The PDK used here is ASAP7 with modified .lib files: the timing, capacitance and power values were changed, while the .lef, .gds and wire RC files are unchanged. All results below are for the modified .lib, and differ from what the original PDK gives.

$ cat src/rtl/guess_game_ctrl.sv
// guess_game_ctrl: control FSM for the number-guessing datapath.
// The first enter captures the secret number (ld_actual with ld_guess). Each later enter
// loads a guess. The FSM then latches the comparator result and counts the attempt. The
// game ends on a win, or when MAX_ATTEMPTS is reached (MAX_ATTEMPTS=0 means no limit).
//
// Ports:
//   clk_i        system clock, rising edge
//   rst_ni       asynchronous active-low reset
//   enter_i      debounced guess-submit level; only its rising edge advances the FSM
//   cmp_gt_i     datapath: guess > actual
//   cmp_lt_i     datapath: guess < actual
//   cmp_eq_i     datapath: guess == actual
//   ld_actual_o  one-cycle pulse, copy counter into actual register
//   ld_guess_o   one-cycle pulse, copy switches into guess register
//   dp_over_o    last latched result: guess too high
//   dp_under_o   last latched result: guess too low
//   dp_equal_o   last latched result: guess correct
//   attempts_o   completed comparisons this game (saturating)
//   game_over_o  high in win or lose
//   lose_o       high in lose only
//   err_o        sticky: comparator flags were not one-hot when sampled
module guess_game_ctrl #(
    parameter int unsigned MAX_ATTEMPTS = 8,
    parameter int unsigned CNT_W        = 4
) (
    input  logic             clk_i,
    input  logic             rst_ni,
    input  logic             enter_i,
    input  logic             cmp_gt_i,
    input  logic             cmp_lt_i,
    input  logic             cmp_eq_i,
    output logic             ld_actual_o,
    output logic             ld_guess_o,
    output logic             dp_over_o,
    output logic             dp_under_o,
    output logic             dp_equal_o,
    output logic [CNT_W-1:0] attempts_o,
    output logic             game_over_o,
    output logic             lose_o,
    output logic             err_o
);

    typedef enum logic [2:0] {
        StInit  = 3'd0,
        StLoad  = 3'd1,
        StGuess = 3'd2,
        StCmp   = 3'd3,
        StWait  = 3'd4,
        StWin   = 3'd5,
        StLose  = 3'd6
    } state_e;

    localparam logic [CNT_W:0]   MaxCnt = (CNT_W + 1)'(MAX_ATTEMPTS);
    localparam logic [CNT_W-1:0] SatCnt = '1;

    state_e           state_q, state_d;
    logic             enter_q;
    logic             over_q, over_d;
    logic             under_q, under_d;
    logic             equal_q, equal_d;
    logic [CNT_W-1:0] attempts_q, attempts_d;
    logic             err_q, err_d;

    logic             rise;
    logic [2:0]       flags;
    logic             flags_onehot;
    logic [CNT_W:0]   att_inc;
    logic [CNT_W-1:0] att_next;
    logic             hit_max;

    assign rise         = enter_i & ~enter_q;
    assign flags        = {cmp_gt_i, cmp_lt_i, cmp_eq_i};
    assign flags_onehot = (flags == 3'b100) || (flags == 3'b010) || (flags == 3'b001);
    // One bit wider so the limit compare cannot alias when the counter is full.
    assign att_inc      = {1'b0, attempts_q} + {{CNT_W{1'b0}}, 1'b1};
    assign att_next     = (attempts_q == SatCnt) ? attempts_q : att_inc[CNT_W-1:0];
    assign hit_max      = (MAX_ATTEMPTS != 0) && (att_inc == MaxCnt);

    always_comb begin
        state_d     = state_q;
        over_d      = over_q;
        under_d     = under_q;
        equal_d     = equal_q;
        attempts_d  = attempts_q;
        err_d       = err_q;
        ld_actual_o = 1'b0;
        ld_guess_o  = 1'b0;
        case (state_q)
            StInit: begin
                if (rise) state_d = StLoad;
            end
            StLoad: begin
                ld_actual_o = 1'b1;
                ld_guess_o  = 1'b1;
                state_d     = StCmp;
            end
            StGuess: begin
                ld_guess_o = 1'b1;
                state_d    = StCmp;
            end
            StCmp: begin
                if (flags_onehot) begin
                    over_d     = cmp_gt_i;
                    under_d    = cmp_lt_i;
                    equal_d    = cmp_eq_i;
                    attempts_d = att_next;
                    if (cmp_eq_i)     state_d = StWin;
                    else if (hit_max) state_d = StLose;
                    else              state_d = StWait;
                end else begin
                    // Bad compare: flag it and let the player re-enter the same guess.
                    err_d   = 1'b1;
                    state_d = StWait;
                end
            end
            StWait: begin
                if (rise) state_d = StGuess;
            end
            StWin, StLose: begin
                state_d = state_q;
            end
            default: begin
                state_d = StInit;
            end
        endcase
    end

    always_ff @(posedge clk_i or negedge rst_ni) begin
        if (!rst_ni) begin
            state_q    <= StInit;
            enter_q    <= 1'b0;
            over_q     <= 1'b0;
            under_q    <= 1'b0;
            equal_q    <= 1'b0;
            attempts_q <= '0;
            err_q      <= 1'b0;
        end else begin
            state_q    <= state_d;
            enter_q    <= enter_i;
            over_q     <= over_d;
            under_q    <= under_d;
            equal_q    <= equal_d;
            attempts_q <= attempts_d;
            err_q      <= err_d;
        end
    end

    assign dp_over_o   = over_q;
    assign dp_under_o  = under_q;
    assign dp_equal_o  = equal_q;
    assign attempts_o  = attempts_q;
    assign err_o       = err_q;
    assign game_over_o = (state_q == StWin) || (state_q == StLose);
    assign lose_o      = (state_q == StLose);

endmodule
$ cat config.mk
export PLATFORM = asap7
export DESIGN_NAME = guess_game_ctrl
export DESIGN_NICKNAME = d
export VERILOG_FILES = /design/src/rtl/guess_game_ctrl.sv
export SDC_FILE = /design/constraint.sdc
export NUM_CORES = 1
export LEC_CHECK = 0
export ABC_AREA = 0
export BC_NLDM_LIB_FILES = /design/modified/asap7sc7p5t_AO_RVT_FF_nldm_211120.lib /design/modified/asap7sc7p5t_INVBUF_RVT_FF_nldm_220122.lib /design/modified/asap7sc7p5t_OA_RVT_FF_nldm_211120.lib /design/modified/asap7sc7p5t_SIMPLE_RVT_FF_nldm_211120.lib /design/modified/asap7sc7p5t_SEQ_RVT_FF_nldm_220123.lib
export BUFFER_PORTS_ARGS = -buffer_cell BUFx2_ASAP7_75t_R
export CELL_PAD_IN_SITES_DETAIL_PLACEMENT = 1
export CELL_PAD_IN_SITES_GLOBAL_PLACEMENT = 2
export CORE_MARGIN = 3
export CORE_UTILIZATION = 37
export CORNER = BC
export DETAILED_ROUTE_END_ITERATION = 16
export GPL_TIMING_DRIVEN = 1
export PLACE_DENSITY = 0.9
export REMOVE_ABC_BUFFERS = 1
export SLEW_MARGIN = 30
export SYNTH_ARGS = -nofsm -noshare
export SYNTH_HDL_FRONTEND = slang
export SYNTH_SLANG_ARGS = --single-unit
$ cat constraint.sdc
# times in ps, capacitances in fF
create_clock -name clk_i -period 490 [get_ports clk_i]
set_input_delay 49 -clock clk_i [delete_from_list [all_inputs] [get_ports clk_i]]
set_output_delay 49 -clock clk_i [all_outputs]
set_load 3 [all_outputs]
$ cat asap7_excerpts/config.mk
# From asap7/config.mk (excerpt)
# The design's config.mk overrides what is set with ?=.
export DONT_USE_CELLS          = *x1p*_ASAP7* *xp*_ASAP7*
export DONT_USE_CELLS          += SDF* ICG*
export PLACE_DENSITY ?= 0.60
export MIN_ROUTING_LAYER       ?= M2
export MIN_CLK_ROUTING_LAYER   ?= M4
export MAX_ROUTING_LAYER       ?= M7
$ cat asap7_excerpts/tech.lef
# From asap7/lef/asap7_tech_1x_201209.lef (excerpt)
LAYER M2
  TYPE ROUTING ;
  DIRECTION HORIZONTAL ;
  WIDTH 0.018 ;
  PITCH 0.045 0.036 ;
END M2
LAYER M3
  TYPE ROUTING ;
  DIRECTION VERTICAL ;
  PITCH 0.036 ;
  WIDTH 0.018 ;
END M3
LAYER M4
  TYPE ROUTING ;
  DIRECTION HORIZONTAL ;
  PITCH 0.048 ;
  WIDTH 0.024 ;
END M4
LAYER M5
  TYPE ROUTING ;
  DIRECTION VERTICAL ;
  PITCH 0.048 ;
  WIDTH 0.024 ;
END M5
LAYER M6
  TYPE ROUTING ;
  DIRECTION HORIZONTAL ;
  PITCH 0.064 ;
  WIDTH 0.032 ;
END M6
LAYER M7
  TYPE ROUTING ;
  DIRECTION VERTICAL ;
  PITCH 0.064 ;
  WIDTH 0.032 ;
  TYPE ROUTING ;
  DIRECTION VERTICAL ;
END M7
# From asap7/lef/asap7sc7p5t_28_R_1x_220121a.lef (excerpt)
SITE asap7sc7p5t
  CLASS CORE ;
  SIZE 0.054 BY 0.270 ;
END asap7sc7p5t
$ cat asap7_excerpts/setRC.tcl
# From asap7/setRC.tcl (excerpt)
# kohm/um and fF/um, for estimates until the routed wires are extracted.
set_layer_rc -layer M2 -resistance 4.62311E-02 -capacitance 1.84542E-01
set_layer_rc -layer M3 -resistance 3.63251E-02 -capacitance 1.53955E-01
set_layer_rc -layer M4 -resistance 2.03083E-02 -capacitance 1.89434E-01
set_layer_rc -layer M5 -resistance 1.93005E-02 -capacitance 1.71593E-01
set_layer_rc -layer M6 -resistance 1.18619E-02 -capacitance 1.76146E-01
set_layer_rc -layer M7 -resistance 1.25311E-02 -capacitance 1.47030E-01
set_wire_rc -signal -resistance 3.23151E-02 -capacitance 1.73323E-01
set_wire_rc -clock -resistance 5.13971E-02 -capacitance 1.44549E-01
$ cat asap7_excerpts/modified/cells.lib
/* modified .lib (not the original values) */
/* Excerpt of the modified library that the flow read. Cells: for some kinds of gate, the type with
   the most total area after synthesis of the first run. Some cells of the worst setup path after
   layout of the first run are included. Delay tables are given for some arcs of that path, cut to
   the rows and columns near its slews and loads. The other tables are samples, cut to their first
   index points. Units and nominal conditions, the same in each file, are given once. Everything
   else is left out. */
/* /design/modified/asap7sc7p5t_AO_RVT_FF_nldm_211120.lib (modified) */
library (asap7sc7p5t_AO_RVT_FF_nldm_211120) {
  delay_model : table_lookup;
  capacitive_load_unit (1,ff);
  leakage_power_unit : "1pW";
  time_unit : "1ps";
  voltage_unit : "1V";
  input_threshold_pct_fall : 50;
  input_threshold_pct_rise : 50;
  nom_voltage : 0.77;
  output_threshold_pct_fall : 50;
  output_threshold_pct_rise : 50;
  slew_lower_threshold_pct_fall : 10;
  slew_lower_threshold_pct_rise : 10;
  slew_upper_threshold_pct_fall : 90;
  slew_upper_threshold_pct_rise : 90;
  lu_table_template (delay_template_7x7_x1) {
    variable_1 : input_net_transition;
    variable_2 : total_output_net_capacitance;
  }
  power_lut_template (power_template_7x7_x1) {
    variable_1 : input_transition_time;
    variable_2 : total_output_net_capacitance;
  }
  cell (AOI21x1_ASAP7_75t_R) {
    area : 0.11664;
    leakage_power () {
      value : 92.9115;
    }
    pin (Y) {
      direction : output;
      function : "(!A1 * !B) + (!A2 * !B)";
      timing () {
        related_pin : "A1";
        timing_sense : negative_unate;
        timing_type : combinational;
        cell_rise (delay_template_7x7_x1) {
          index_1 ("5, 10, 20");
          index_2 ("0.36, 0.72, 1.44");
          values ( \
            "5.1326, 6.02376, 7.72172", \
            "5.94118, 6.93188, 8.65925", \
            "7.04745, 8.18819, 10.2248" \
          );
        }
      }
      internal_power () {
        related_pin : "B";
        when : "(!A1 * !A2)";
        rise_power (power_template_7x7_x1) {
          index_1 ("5, 10");
          index_2 ("0.36, 0.72");
          values ( \
            "0.331296, 0.336174", \
            "0.325721, 0.328427" \
          );
        }
      }
    }
    pin (A1) {
      direction : input;
      capacitance : 1.10341;
    }
    pin (A2) {
      direction : input;
      capacitance : 0.969895;
    }
    pin (B) {
      direction : input;
      capacitance : 1.10504;
    }
  }
}
/* /design/modified/asap7sc7p5t_INVBUF_RVT_FF_nldm_220122.lib (modified) */
library (asap7sc7p5t_INVBUF_RVT_FF_nldm_211120) {
  lu_table_template (delay_template_7x7_x1) {
    variable_1 : input_net_transition;
    variable_2 : total_output_net_capacitance;
  }
  cell (BUFx2_ASAP7_75t_R) {
    area : 0.0729;
    leakage_power () {
      value : 106.984;
    }
    pin (Y) {
      direction : output;
      function : "A";
      timing () {
        related_pin : "A";
        timing_sense : positive_unate;
        timing_type : combinational;
        cell_rise (delay_template_7x7_x1) {
          index_1 ("5, 10, 20");
          index_2 ("2.88, 5.76, 11.52");
          values ( \
            "14.9943, 19.0544, 26.7368", \
            "16.5151, 20.5776, 28.2587", \
            "19.2062, 23.2585, 30.9384" \
          );
        }
      }
    }
    pin (A) {
      direction : input;
      capacitance : 0.611665;
    }
  }
  cell (INVx1_ASAP7_75t_R) {
    area : 0.04374;
    leakage_power () {
      value : 30.9854;
    }
    pin (Y) {
      direction : output;
      function : "!A";
      timing () {
        related_pin : "A";
        timing_sense : negative_unate;
        timing_type : combinational;
        cell_rise (delay_template_7x7_x1) {
          index_1 ("80, 160, 320");
          index_2 ("1.44, 2.88");
          values ( \
            "29.5221, 40.9826", \
            "40.1935, 55.4634", \
            "55.7258, 76.2519" \
          );
        }
      }
    }
    pin (A) {
      direction : input;
      capacitance : 0.724739;
    }
  }
}
/* /design/modified/asap7sc7p5t_OA_RVT_FF_nldm_211120.lib (modified) */
library (asap7sc7p5t_OA_RVT_FF_nldm_211120) {
  lu_table_template (delay_template_7x7_x1) {
    variable_1 : input_net_transition;
    variable_2 : total_output_net_capacitance;
  }
  cell (OA211x2_ASAP7_75t_R) {
    area : 0.11664;
    leakage_power () {
      value : 119.758;
    }
    pin (Y) {
      direction : output;
      function : "(A1 * B * C) + (A2 * B * C)";
      timing () {
        related_pin : "A1";
        timing_sense : positive_unate;
        timing_type : combinational;
        cell_rise (delay_template_7x7_x1) {
          index_1 ("5, 10");
          index_2 ("1.44, 2.88, 5.76");
          values ( \
            "16.8423, 19.3518, 23.4966", \
            "18.0775, 20.5037, 24.6684" \
          );
        }
      }
    }
    pin (A1) {
      direction : input;
      capacitance : 0.557401;
    }
    pin (A2) {
      direction : input;
      capacitance : 0.587532;
    }
    pin (B) {
      direction : input;
      capacitance : 0.450128;
    }
    pin (C) {
      direction : input;
      capacitance : 0.460679;
    }
  }
}
/* /design/modified/asap7sc7p5t_SIMPLE_RVT_FF_nldm_211120.lib (modified) */
library (asap7sc7p5t_SIMPLE_RVT_FF_nldm_250407) {
  lu_table_template (delay_template_7x7) {
    variable_1 : input_net_transition;
    variable_2 : total_output_net_capacitance;
  }
  power_lut_template (power_template_7x7) {
    variable_1 : input_transition_time;
    variable_2 : total_output_net_capacitance;
  }
  cell (AND3x1_ASAP7_75t_R) {
    area : 0.08748;
    cell_leakage_power : 62.5478;
    leakage_power () {
      value : 62.5478;
    }
    pin (Y) {
      direction : output;
      function : "(A * B * C)";
      timing () {
        related_pin : "A";
        timing_sense : positive_unate;
        timing_type : combinational;
        cell_rise (delay_template_7x7) {
          index_1 ("20, 40, 80");
          index_2 ("0.72, 1.44");
          values ( \
            "18.2589, 20.6556", \
            "21.399, 23.8197", \
            "25.8468, 28.2924" \
          );
        }
      }
    }
    pin (A) {
      direction : input;
      capacitance : 0.614123;
    }
    pin (B) {
      direction : input;
      capacitance : 0.5757;
    }
    pin (C) {
      direction : input;
      capacitance : 0.606692;
    }
  }
  cell (NAND2x1_ASAP7_75t_R) {
    area : 0.08748;
    cell_leakage_power : 81.7855;
    leakage_power () {
      value : 81.7855;
    }
    pin (Y) {
      direction : output;
      function : "(!A) + (!B)";
      timing () {
        related_pin : "A";
        timing_sense : negative_unate;
        timing_type : combinational;
        cell_rise (delay_template_7x7) {
          index_1 ("5, 10, 20");
          index_2 ("0.72, 1.44, 2.88");
          values ( \
            "11.4773, 14.4407, 20.201", \
            "13.9031, 16.8841, 22.6837", \
            "18.1956, 21.7425, 27.7707" \
          );
        }
      }
    }
    pin (A) {
      direction : input;
      capacitance : 0.917133;
    }
    pin (B) {
      direction : input;
      capacitance : 0.918467;
    }
  }
  cell (NOR2x1_ASAP7_75t_R) {
    area : 0.08748;
    cell_leakage_power : 29.8174;
    leakage_power () {
      value : 29.8174;
    }
    pin (Y) {
      direction : output;
      function : "(!A * !B)";
      timing () {
        related_pin : "A";
        timing_sense : negative_unate;
        timing_type : combinational;
        cell_rise (delay_template_7x7) {
          index_1 ("5, 10");
          index_2 ("0.72, 1.44");
          values ( \
            "7.41358, 9.47765", \
            "8.74522, 10.8752" \
          );
        }
      }
    }
    pin (A) {
      direction : input;
      capacitance : 1.12212;
    }
    pin (B) {
      direction : input;
      capacitance : 1.13732;
    }
  }
  cell (OR3x1_ASAP7_75t_R) {
    area : 0.08748;
    cell_leakage_power : 88.8242;
    leakage_power () {
      value : 88.8242;
    }
    pin (Y) {
      direction : output;
      function : "(A) + (B) + (C)";
      timing () {
        related_pin : "A";
        timing_sense : positive_unate;
        timing_type : combinational;
        cell_rise (delay_template_7x7) {
          index_1 ("5, 10");
          index_2 ("0.72, 1.44, 2.88");
          values ( \
            "14.2793, 17.2545, 22.8311", \
            "16.2908, 19.2698, 24.8571" \
          );
        }
      }
      internal_power () {
        related_pin : "C";
        rise_power (power_template_7x7) {
          index_1 ("5, 10");
          index_2 ("0.72, 1.44, 2.88");
          values ( \
            "0.222589, 0.229873, 0.235852", \
            "0.217048, 0.22284, 0.229701" \
          );
        }
      }
    }
    pin (A) {
      direction : input;
      capacitance : 0.522956;
    }
    pin (B) {
      direction : input;
      capacitance : 0.49055;
    }
    pin (C) {
      direction : input;
      capacitance : 0.517014;
    }
  }
  cell (TIEHIx1_ASAP7_75t_R) {
    area : 0.04374;
    cell_leakage_power : 0.959979;
    leakage_power () {
      value : 0.959979;
    }
    pin (H) {
      direction : output;
      function : "1";
    }
  }
  cell (XOR2x2_ASAP7_75t_R) {
    area : 0.16038;
    cell_leakage_power : 135.639;
    leakage_power () {
      value : 135.639;
    }
    pin (Y) {
      direction : output;
      function : "(A * !B) + (!A * B)";
      timing () {
        related_pin : "A";
        timing_sense : non_unate;
        timing_type : combinational;
        cell_rise (delay_template_7x7) {
          index_1 ("5, 10");
          index_2 ("1.44, 2.88, 5.76");
          values ( \
            "26.5221, 29.4904, 34.5433", \
            "28.2068, 31.1799, 36.2318" \
          );
        }
      }
    }
    pin (A) {
      direction : input;
      capacitance : 1.10537;
    }
    pin (B) {
      direction : input;
      capacitance : 1.20073;
    }
  }
}
/* /design/modified/asap7sc7p5t_SEQ_RVT_FF_nldm_220123.lib (modified) */
library (asap7sc7p5t_SEQ_RVT_FF_nldm_220123) {
  lu_table_template (delay_template_7x7) {
    variable_1 : input_net_transition;
    variable_2 : total_output_net_capacitance;
  }
  power_lut_template (passive_power_template_7x1) {
    variable_1 : input_transition_time;
  }
  cell (DFFASRHQNx1_ASAP7_75t_R) {
    area : 0.37908;
    leakage_power () {
      value : 144.91;
    }
    pin (QN) {
      direction : output;
      function : "IQN";
      timing () {
        related_pin : "CLK";
        timing_sense : non_unate;
        timing_type : rising_edge;
        cell_fall (delay_template_7x7) {
          index_1 ("10, 20");
          index_2 ("2.88, 5.76, 11.52");
          values ( \
            "70.027, 83.9911, 106.517", \
            "74.0937, 88.0585, 110.581" \
          );
        }
      }
    }
    pin (CLK) {
      direction : input;
      capacitance : 0.407553;
      internal_power () {
        when : "(!D * !RESETN * !SETN * !QN)";
        rise_power (passive_power_template_7x1) {
          index_1 ("5, 10");
          values ( \
            "0.357915, 0.352736" \
          );
        }
      }
    }
    pin (D) {
      direction : input;
      capacitance : 0.504977;
    }
    pin (RESETN) {
      direction : input;
      capacitance : 0.650356;
    }
    pin (SETN) {
      direction : input;
      capacitance : 0.943213;
    }
    ff (IQN,IQNN) {
      clear : "!SETN";
      clocked_on : "CLK";
      next_state : "!D";
      preset : "!RESETN";
    }
  }
}
(results with the modified .lib)
## Word-level counts from Yosys, hierarchy flattened

Cells that the tools add are included.

| word-level totals | value |
|---|---|
| logic and storage cells | 44 |
| bits of input ports | 6 |
| register bits | 12 |
| bits in latches | 0 |
| output and inout bits | 12 |
| memory bits (read-only) | 0 |
| memory bits (writable) | 0 |
| memories | 0 |

| cells by class | value |
|---|---|
| reductions and logical operators | 10 |
| eq/ne operators | 13 |
| multipliers | 0 |
| order comparisons | 0 |
| bitwise gates (word level) | 5 |
| $add $sub $neg | 1 |
| shift operators | 0 |
| divide/modulo/power cells | 0 |
| multiplexer cells | 8 |

Operators by type and width:

| operator | count |
|---|---|
| one-hot mux 3 bit (5 select lines) | 1 |
| == test 3 bit, second input constant | 4 |
| == test 3 x 2 -> 1 bit, second input constant | 3 |
| two-way mux 3 bit | 3 |
| == test 3 x 1 -> 1 bit, second input constant | 2 |
| AND reduction 3 bit | 2 |
| adder 4 x 1 -> 5 bit, second input constant | 1 |
| == test 5 x 4 -> 1 bit, second input constant | 1 |
| == test 4 bit, second input constant | 1 |
| two-way mux 2 bit | 2 |
| inequality test 2 bit, second input constant | 2 |
| inverter 1 bit | 4 |
| AND reduction 2 bit | 2 |
| OR reduction 2 bit | 2 |
| zero test 3 bit | 1 |
| logical OR 1 bit | 3 |
| two-way mux 1 bit | 2 |
| AND 1 bit | 1 |

## Longest topological paths before layout

Gate-level depths: netlist of the first run.

| logic depth | value |
|---|---|
| depth after elaboration | 6 |
| gate-level depth with buffers | 5 |
| mapped depth without buffers | 4 |

## Least setup slack after synthesis of the first run

OpenSTA, ideal clock, no wires.

| timing path | value |
|---|---|
| kind | reg2reg |
| start | register state_q[2] |
| end | register state_q[1] |
| data arrival time | 204.7 ps |
| path slack | 263.8 ps |
| library setup time | 21.6 ps |
| cell stages (with the launch flop) | 6 |
| period minus slack after synthesis | 226.2 ps |
| data required time | 468.4 ps |
| buffers on the path | 1 |
| path through | DFFASRHQNx1 > INVx5 > OR3x1 > BUFx3 > OR4x1 > AOI21x1 |

| on the way | value |
|---|---|
| longest elaborated chain between the ends | 4 |
| elaborated cells between the ends (all ways) | 14 |
| classes of those cells | eq/ne: 8; mux: 1; bitwise: 1; reduce/logical: 4 |

RTL lines:

| element | line | RTL |
|---|---|---|
| start, declared | 56 | `state_e state_q, state_d;` |
| start signal, assigned | 130 | `state_q <= StInit;` |
| start signal, assigned | 138 | `state_q <= state_d;` |
| parallel branches: the longest is 4 deep, another holds one-hot mux 3 bit (5 select lines) | - |  |

Parallel ways; which one is timed is not known.
A chain may end at the register's enable or synchronous reset.

## Worst setup path after layout of the first run

| timing path | value |
|---|---|
| start | register state_q[0] |
| end | output ld_actual_o |

| on the way | value |
|---|---|
| longest elaborated chain between the ends | 2 |

RTL lines:

| element | line | RTL |
|---|---|---|
| == test 3 x 1 -> 1 bit | 88 | `case (state_q)` |
| two-way mux 1 bit | 88 |  |
| end, declared | 32 | `output logic ld_actual_o,` |

Every way passes these cells.

## The excerpt's cells in the synthesized netlist of the first run

Cells by type:

| cell type | count | area (µm²) |
|---|---|---|
| DFFASRHQNx1 | 12 | 4.549 |
| AOI21x1 | 5 | 0.583 |
| OR3x1 | 6 | 0.525 |
| INVx1 | 11 | 0.481 |
| OA211x2 | 3 | 0.350 |
| XOR2x2 | 2 | 0.321 |
| AND3x1 | 3 | 0.262 |
| BUFx2 | 3 | 0.219 |
| NAND2x1 | 2 | 0.175 |
| NOR2x1 | 2 | 0.175 |
| TIEHIx1 | 1 | 0.044 |
| types not in the excerpt (12) | 25 | 2.872 |
| all cells | 75 | 10.556 |

## Cell delays on the worst setup path of the routed design of the first run

Extracted parasitics: loads include the wires, and delays are computed at the effective capacitance, not at the whole load.

| launch | value |
|---|---|
| kind | reg2out |
| launch clock arrival | 28.5 ps |

Arc by arc:

| cell type | pins | edge in and out | wire delay to the input (ps) | slew at the input (ps) | load (fF) | arc delay (ps) |
|---|---|---|---|---|---|---|
| DFFASRHQNx1 | CLK->QN | rise->fall | 0.0 | 13.6 | 9.76 | 100.5 |
| INVx1 | A->Y | fall->rise | 1.2 | 91.0 | 2.60 | 40.5 |
| AND3x1 | A->Y | rise->rise | 0.2 | 50.6 | 0.79 | 22.8 |
| BUFx2 | A->Y | rise->rise | 0.1 | 9.8 | 3.35 | 16.9 |

| at the end point | value |
|---|---|
| data arrival time | 211.1 ps |
| data required time | 441.0 ps |
| path slack | 229.9 ps |

(results with the modified .lib)
==> results of run 1 <==
-- kinds of logic (layout without fill, tap and decap cells) --
family | count (synthesis) | after routing | share of synthesized area (%)
AND/OR/NAND/NOR | 21 | 21 | 18.8
XOR/XNOR | 2 | 2 | 3.04
AO/OA/AOI/OAI | 23 | 23 | 26.2
flip-flops | 12 | 12 | 43.1
buffers and inverters | 16 | 32 | 8.43
other | 1 | 12 | 0.414
-- routing by layer --
layer | vias up | part of all wire, % | GRT usage (%)
M1 | 301 | - | -
M2 | 424 | 41 | 4.97
M3 | 39 | 46 | 4.14
M4 | 13 | 7.0 | 0.952
M5 | 0 | 4.8 | 0.864
M6 | 0 | 0 | 0
M7 | - | 0 | 0
-- layout make-up --
type	instances	area, sq um
Multi-Input combinational cell	46	5.07
Tie cell	12	0.525
Clock buffer	3	0.219
Fill cell	185	12.5
Sequential cell	12	4.55
Timing Repair Buffer	17	1.24
Tap cell	36	1.05
Inverter	12	0.583
-- power by group through the flow --
stage / registers [W] / logic [W] / clock network, W
after floorplan: 0.0000883 / 0.0000845 / 0
after global placement: 0.0000912 / 0.000116 / 0
after detailed placement: 0.0000920 / 0.000117 / 0
after CTS: 0.0000910 / 0.000117 / 0.0000194
after global routing: 0.0000929 / 0.000122 / 0.0000203
final: 0.0000910 / 0.000115 / 0.0000193
-- through the flow --
step	std cells	hold WS, ps	area, sq um
after floorplan	82	24.5	10.7
after global placement	135	45.9	13.0
after detailed placement	135	45.8	13.0
after CTS	138	9.44	13.2
after global routing	138	10.4	13.2
final	138	8.79	13.2
-- state kept, by name, indices dropped and copies added, names as in the netlist --
signal,count
attempts_o,4
state_q,3
enter_q,1
dp_over_o,1
err_o,1
dp_under_o,1
dp_equal_o,1
-- worst reg2reg max path, stage delays in order, from the launching register on --
cell and delay, ps:
DFFASRHQNx1 100, OR3x1 79, OR4x1 49, AOI21x1 8
-- cells in the final DEF (no fill, tap or decap) --
| cell | netlist | routed |
|---|---|---|
| BUFx2 | 3 | 20 |
| DFFASRHQNx1 | 12 | 12 |
| TIEHIx1 | 1 | 12 |
| INVx1 | 11 | 11 |
| OR3x1 | 6 | 6 |
| AO21x1 | 6 | 6 |
| AOI21x1 | 5 | 5 |
| AND3x1 | 3 | 3 |
| OA211x2 | 3 | 3 |
| AOI22x1 | 3 | 3 |
| OAI21x1 | 3 | 3 |
| AOI211x1 | 3 | 3 |
| XOR2x2 | 2 | 2 |
| AND2x2 | 2 | 2 |
| NOR2x1 | 2 | 2 |
| OR4x1 | 2 | 2 |
| NAND2x1 | 2 | 2 |
| INVx5 | 1 | 1 |
| NAND2x2 | 1 | 1 |
| OR5x1 | 1 | 1 |
| AND5x1 | 1 | 1 |
| OR2x2 | 1 | 1 |
-- worst paths after layout --
path                             from          end  slack (ps)  depth (start not counted)
max                        state_q[0]  ld_actual_o         230                          3
min                            rst_ni    dp_over_o           9                          1
max reg2reg                state_q[0]   state_q[1]         235                          3
min reg2reg                 dp_over_o    dp_over_o          52                          1
max in group asynchronous      rst_ni   state_q[0]         468                          1
min in group clk_i            enter_i      enter_q          15                          1
==> results.toml, run 1 <==
[routing]
drc = 0
avgViaCountPerCell = 5.63
wl_per_cell_um = 1.65
dr_wl_m4_um = 16
m2_length_um = 94
drt_pre_antenna_iters = 2
vias = 777
dr_wl_m3_um = 105
drt_iter0_markers = 6
final_antenna_net_count = 0
wirelength_um = 228

[power]
p_total_w = 0.000225
power.net_switching_w = 0.0000984
p_int_w = 0.000127
power.density_nw_per_um2 = 17000
p_clk_share_pct = 8.6
p_comb_share_pct = 51.0
ir_drop_mv = 5.33
p_leak_nw = 6.05
p_sw_share_pct = 43.7
sequentialPowerShare_pct = 40.5

[floorplan]
start_util_pct = 41.0
fp.dieH_um = 11.3
fp-row-count = 18
ioPinCount = 18
core_sq_um = 25.7
dieArea_sq_um = 129
dieWidth_um = 11.3

[timing]
relSlewSlack_pct = 69.0
grt_setup_unrepaired = "false"
fin_crit_sh_pct = 53.1
period_minus_slack_ps = 260
hold_viol_final = 0
final-setup-viol-count = 0
skew_ps = 1.59
final_max_slew_viol_count = 0
fin_tns_setup_ps = 0
maxClockFrequency_ghz = 3.84
worstMarginPinSlew_ps = 99.4
final.setup.worst_slack_ps = 230

[clock_network]
cts_root_buf = "BUFx2"
cts_buffers = 3
postCtsHoldBufs = 0
post_cts_resized = 0
clk_pin_slew_ps = 14
htree_num_levels = 1
cts_tree = "built"
clk_latency_ps = 28
cts.repair_timing.setup_buffer_count = 0
clockBufferDepth = 2
cts_sinks = 12

[logic_synthesis]
ys_top_cells_by_area = "DFFASRHQNx1, AOI21x1, AO21x1"
syn_avg_cell_area_sq_um = 0.141
async_reset_ff_share_pct = 100
yosys.area.top_type = "DFFASRHQNx1"
synthTopCellsByCount = "DFFASRHQNx1, INVx1, AO21x1, OR3x1, AOI21x1"
ys_types = 23
netlist_instances = 75
synth-seq-cells = 12
seq_area_frac_synth_pct = 43.1
yosysWarnings = 1
synth_flop_cell = "DFFASRHQNx1"
synth_top_area_share_pct = 43.1
yosysMostFrequentCell = "DFFASRHQNx1"
synth_area_sq_um = 10.6

[placement]
hpwl_um = 193
gp_routability_congestion = 0.465
dp_slack_ps = 237
port_buffers = 17

[critical_path]
crit_arrival_ps = 211
startpoint_type = "flip-flop"
slowest_stage = "DFFASRHQNx1"
max_stage_delay_ps = 100
cp_num_buf_inv = 2
cp-end-kind = "output port"
cp_top_family = "flip-flops"
crit_type = "reg2out"
path_max_fanout = 11
required_ps = 441
path_cells = "INVx1 > AND3x1 > BUFx2"

[hold_path]
hold_path.class = "in2async"

[global_routing]
grt_pass1_wl_um = 364
grtUsageTotal_pct = 2.24
grt_overflow_total = 0
grt_pass1_vias = 763
grt_max_degree = 13

[cells_and_area]
drive_gt1_share_pct = 29.4
diodes = 0
fin_util_pct = 51.5
synthToLayoutAreaGrowth_pct = 25.4
nNetsFinal = 110

[run_status]
status = "finished clean"

[job]
cap_violations = 0
(Power assumes the default switching activity.)
==> run 2: changes to the inputs <==
--- a/config.mk
+++ b/config.mk
@@ -11,11 +11,11 @@
 export CELL_PAD_IN_SITES_DETAIL_PLACEMENT = 1
 export CELL_PAD_IN_SITES_GLOBAL_PLACEMENT = 2
 export CORE_MARGIN = 3
-export CORE_UTILIZATION = 37
+export CORE_UTILIZATION = 34
 export CORNER = BC
 export DETAILED_ROUTE_END_ITERATION = 16
 export GPL_TIMING_DRIVEN = 1
-export PLACE_DENSITY = 0.9
+export PLACE_DENSITY = 0.85
 export REMOVE_ABC_BUFFERS = 1
 export SLEW_MARGIN = 30
 export SYNTH_ARGS = -nofsm -noshare
==> constraint.sdc (replaced) <==
# times in ps, capacitances in fF
create_clock -name clk_i -period 260 [get_ports clk_i]
set_input_delay 26 -clock clk_i [delete_from_list [all_inputs] [get_ports clk_i]]
set_output_delay 26 -clock clk_i [all_outputs]
set_load 3 [all_outputs]
(results with the modified .lib)
==> results.toml, run 2 (synthesis results as in run 1) <==
[run_status]
status = "finished clean"

[power]
ir_drop_mv = 11.0
power.density_nw_per_um2 = 31900
p_leak_nw = 6.61

[cells_and_area]
regArea_sq_um = 4.55
drive_gt1_share_pct = 33.9
fill_cells = 222
fin_area_sq_um = 13.9
nNetsFinal = 117
largest_reg_flops = 4
layout.cells.most_common_list = "BUFx2, DFFASRHQNx1, TIEHIx1"
synthToLayoutAreaGrowth_pct = 31.4
diodes = 0
final_common_cell = "BUFx2"
multi_input_area_sq_um = 5.07
fin_util_pct = 49.1

[clock_network]
cts_tree = "built"
clockBufferDepth = 2
clk_pin_slew_ps = 14
cts.repair_timing.setup_buffer_count = 0
cts_root_buf = "BUFx2"
clk_latency_ps = 28
cts_sinks = 12
cts_buffers = 3
htree_num_levels = 1

[timing]
final_max_slew_viol_count = 0
final-setup-viol-count = 0
relSlewSlack_pct = 75.6
fin_tns_setup_ps = 0
maxClockFrequency_ghz = 4.79
worstMarginPinSlew_ps = 78.1
skew_ps = 1.24
fin_crit_sh_pct = 80.3
period_minus_slack_ps = 209
hold_viol_final = 0
grt_setup_unrepaired = "false"

[critical_path]
path_max_fanout = 9
crit_type = "reg2out"
path_cells = "BUFx3 > XOR2x2 > AND2x2 > BUFx2"
rrSetupSlack_ps = 63
required_ps = 234
slowest_stage = "DFFASRHQNx1"
startpoint_type = "flip-flop"
cp-end-kind = "output port"
max_stage_delay_ps = 66
crit_arrival_ps = 183

[floorplan]
start_util_pct = 37.4
dieWidth_um = 11.6
fp-row-count = 19
ioPinCount = 18
fp.dieH_um = 11.6
dieArea_sq_um = 134
core_sq_um = 28.3

[placement]
place_area_sq_um = 13.4
port_buffers = 17
hpwl_um = 192
gp_routability_congestion = 0.450

[hold_path]
hold_path.class = "in2reg"

[global_routing]
grt_max_degree = 13
grtUsageTotal_pct = 2.17
grt_pass1_vias = 746
grt_pass1_wl_um = 376
grt_overflow_total = 0

[routing]
drt_pre_antenna_iters = 2
wl_per_cell_um = 1.58
drt_iter0_markers = 16
drc = 0
avgViaCountPerCell = 5.37
vias = 789
final_antenna_net_count = 0
wirelength_um = 232

[job]
cap_violations = 0
[run 2: cell type report]
| cell class | instances | area share (%) |
|---|---|---|
| multi-input combinational | 46 | 36.6 |
| sequential | 12 | 32.8 |
| timing repair buffer | 24 | 13.0 |
| tap | 38 | 7.99 |
| inverter | 12 | 4.21 |
| tie | 12 | 3.79 |
| clock buffer | 3 | 1.58 |
[run 2: where the power goes]
group	total, W	switching, W	internal, W	leakage (nW)
logic	0.000259	0.000145	0.000114	5.35
registers	0.000146	0.0000251	0.000121	1.10
clock network	0.0000371	0.0000193	0.0000177	0.160
[run 2: metal layers]
metal	GRT usage, %	vias to the layer above	wire, um
M7	0	-	0
M5	0.712	0	7
M1	-	315	-
M2	4.81	432	94
M3	3.75	31	105
M4	1.38	11	24
M6	0	0	0
[run 2: timing repair]
item,CTS,global route
endpoints found under the hold margin,13,0
gates resized for setup,0,0
hold buffers,3,0
[run 2: per-stage QoR]
step | setup WS, ps | hold WS (ps) | std cells | total power (W)
after CTS | 50.9 | 2.77 | 147 | 0.000449
after global placement | 66.5 | 23.0 | 141 | 0.000409
after floorplan | 19.6 | 1.49 | 82 | 0.000326
after detailed placement | 66.3 | 22.7 | 141 | 0.000411
after global routing | 45.4 | 1.40 | 147 | 0.000465
final | 51.2 | 3.11 | 147 | 0.000442
[run 2: worst paths after layout]
check | start | to | cells after the start
setup reg to reg | attempts_o[3] | state_q[1] | 4
min in group asynchronous | rst_ni | dp_over_o | 3
max in group asynchronous | rst_ni | attempts_o[3] | 3
hold / removal | enter_i | enter_q | 2
setup / recovery | state_q[0] | ld_guess_o | 4
hold reg to reg | dp_under_o | dp_under_o | 1
[run 2: critical path, delay by kind of cell, from the launching register on]
family,cells,cell delay (ps)
flip-flops,1,66
buffers and inverters,2,42
XOR/XNOR,1,31
AND/OR/NAND/NOR,1,14
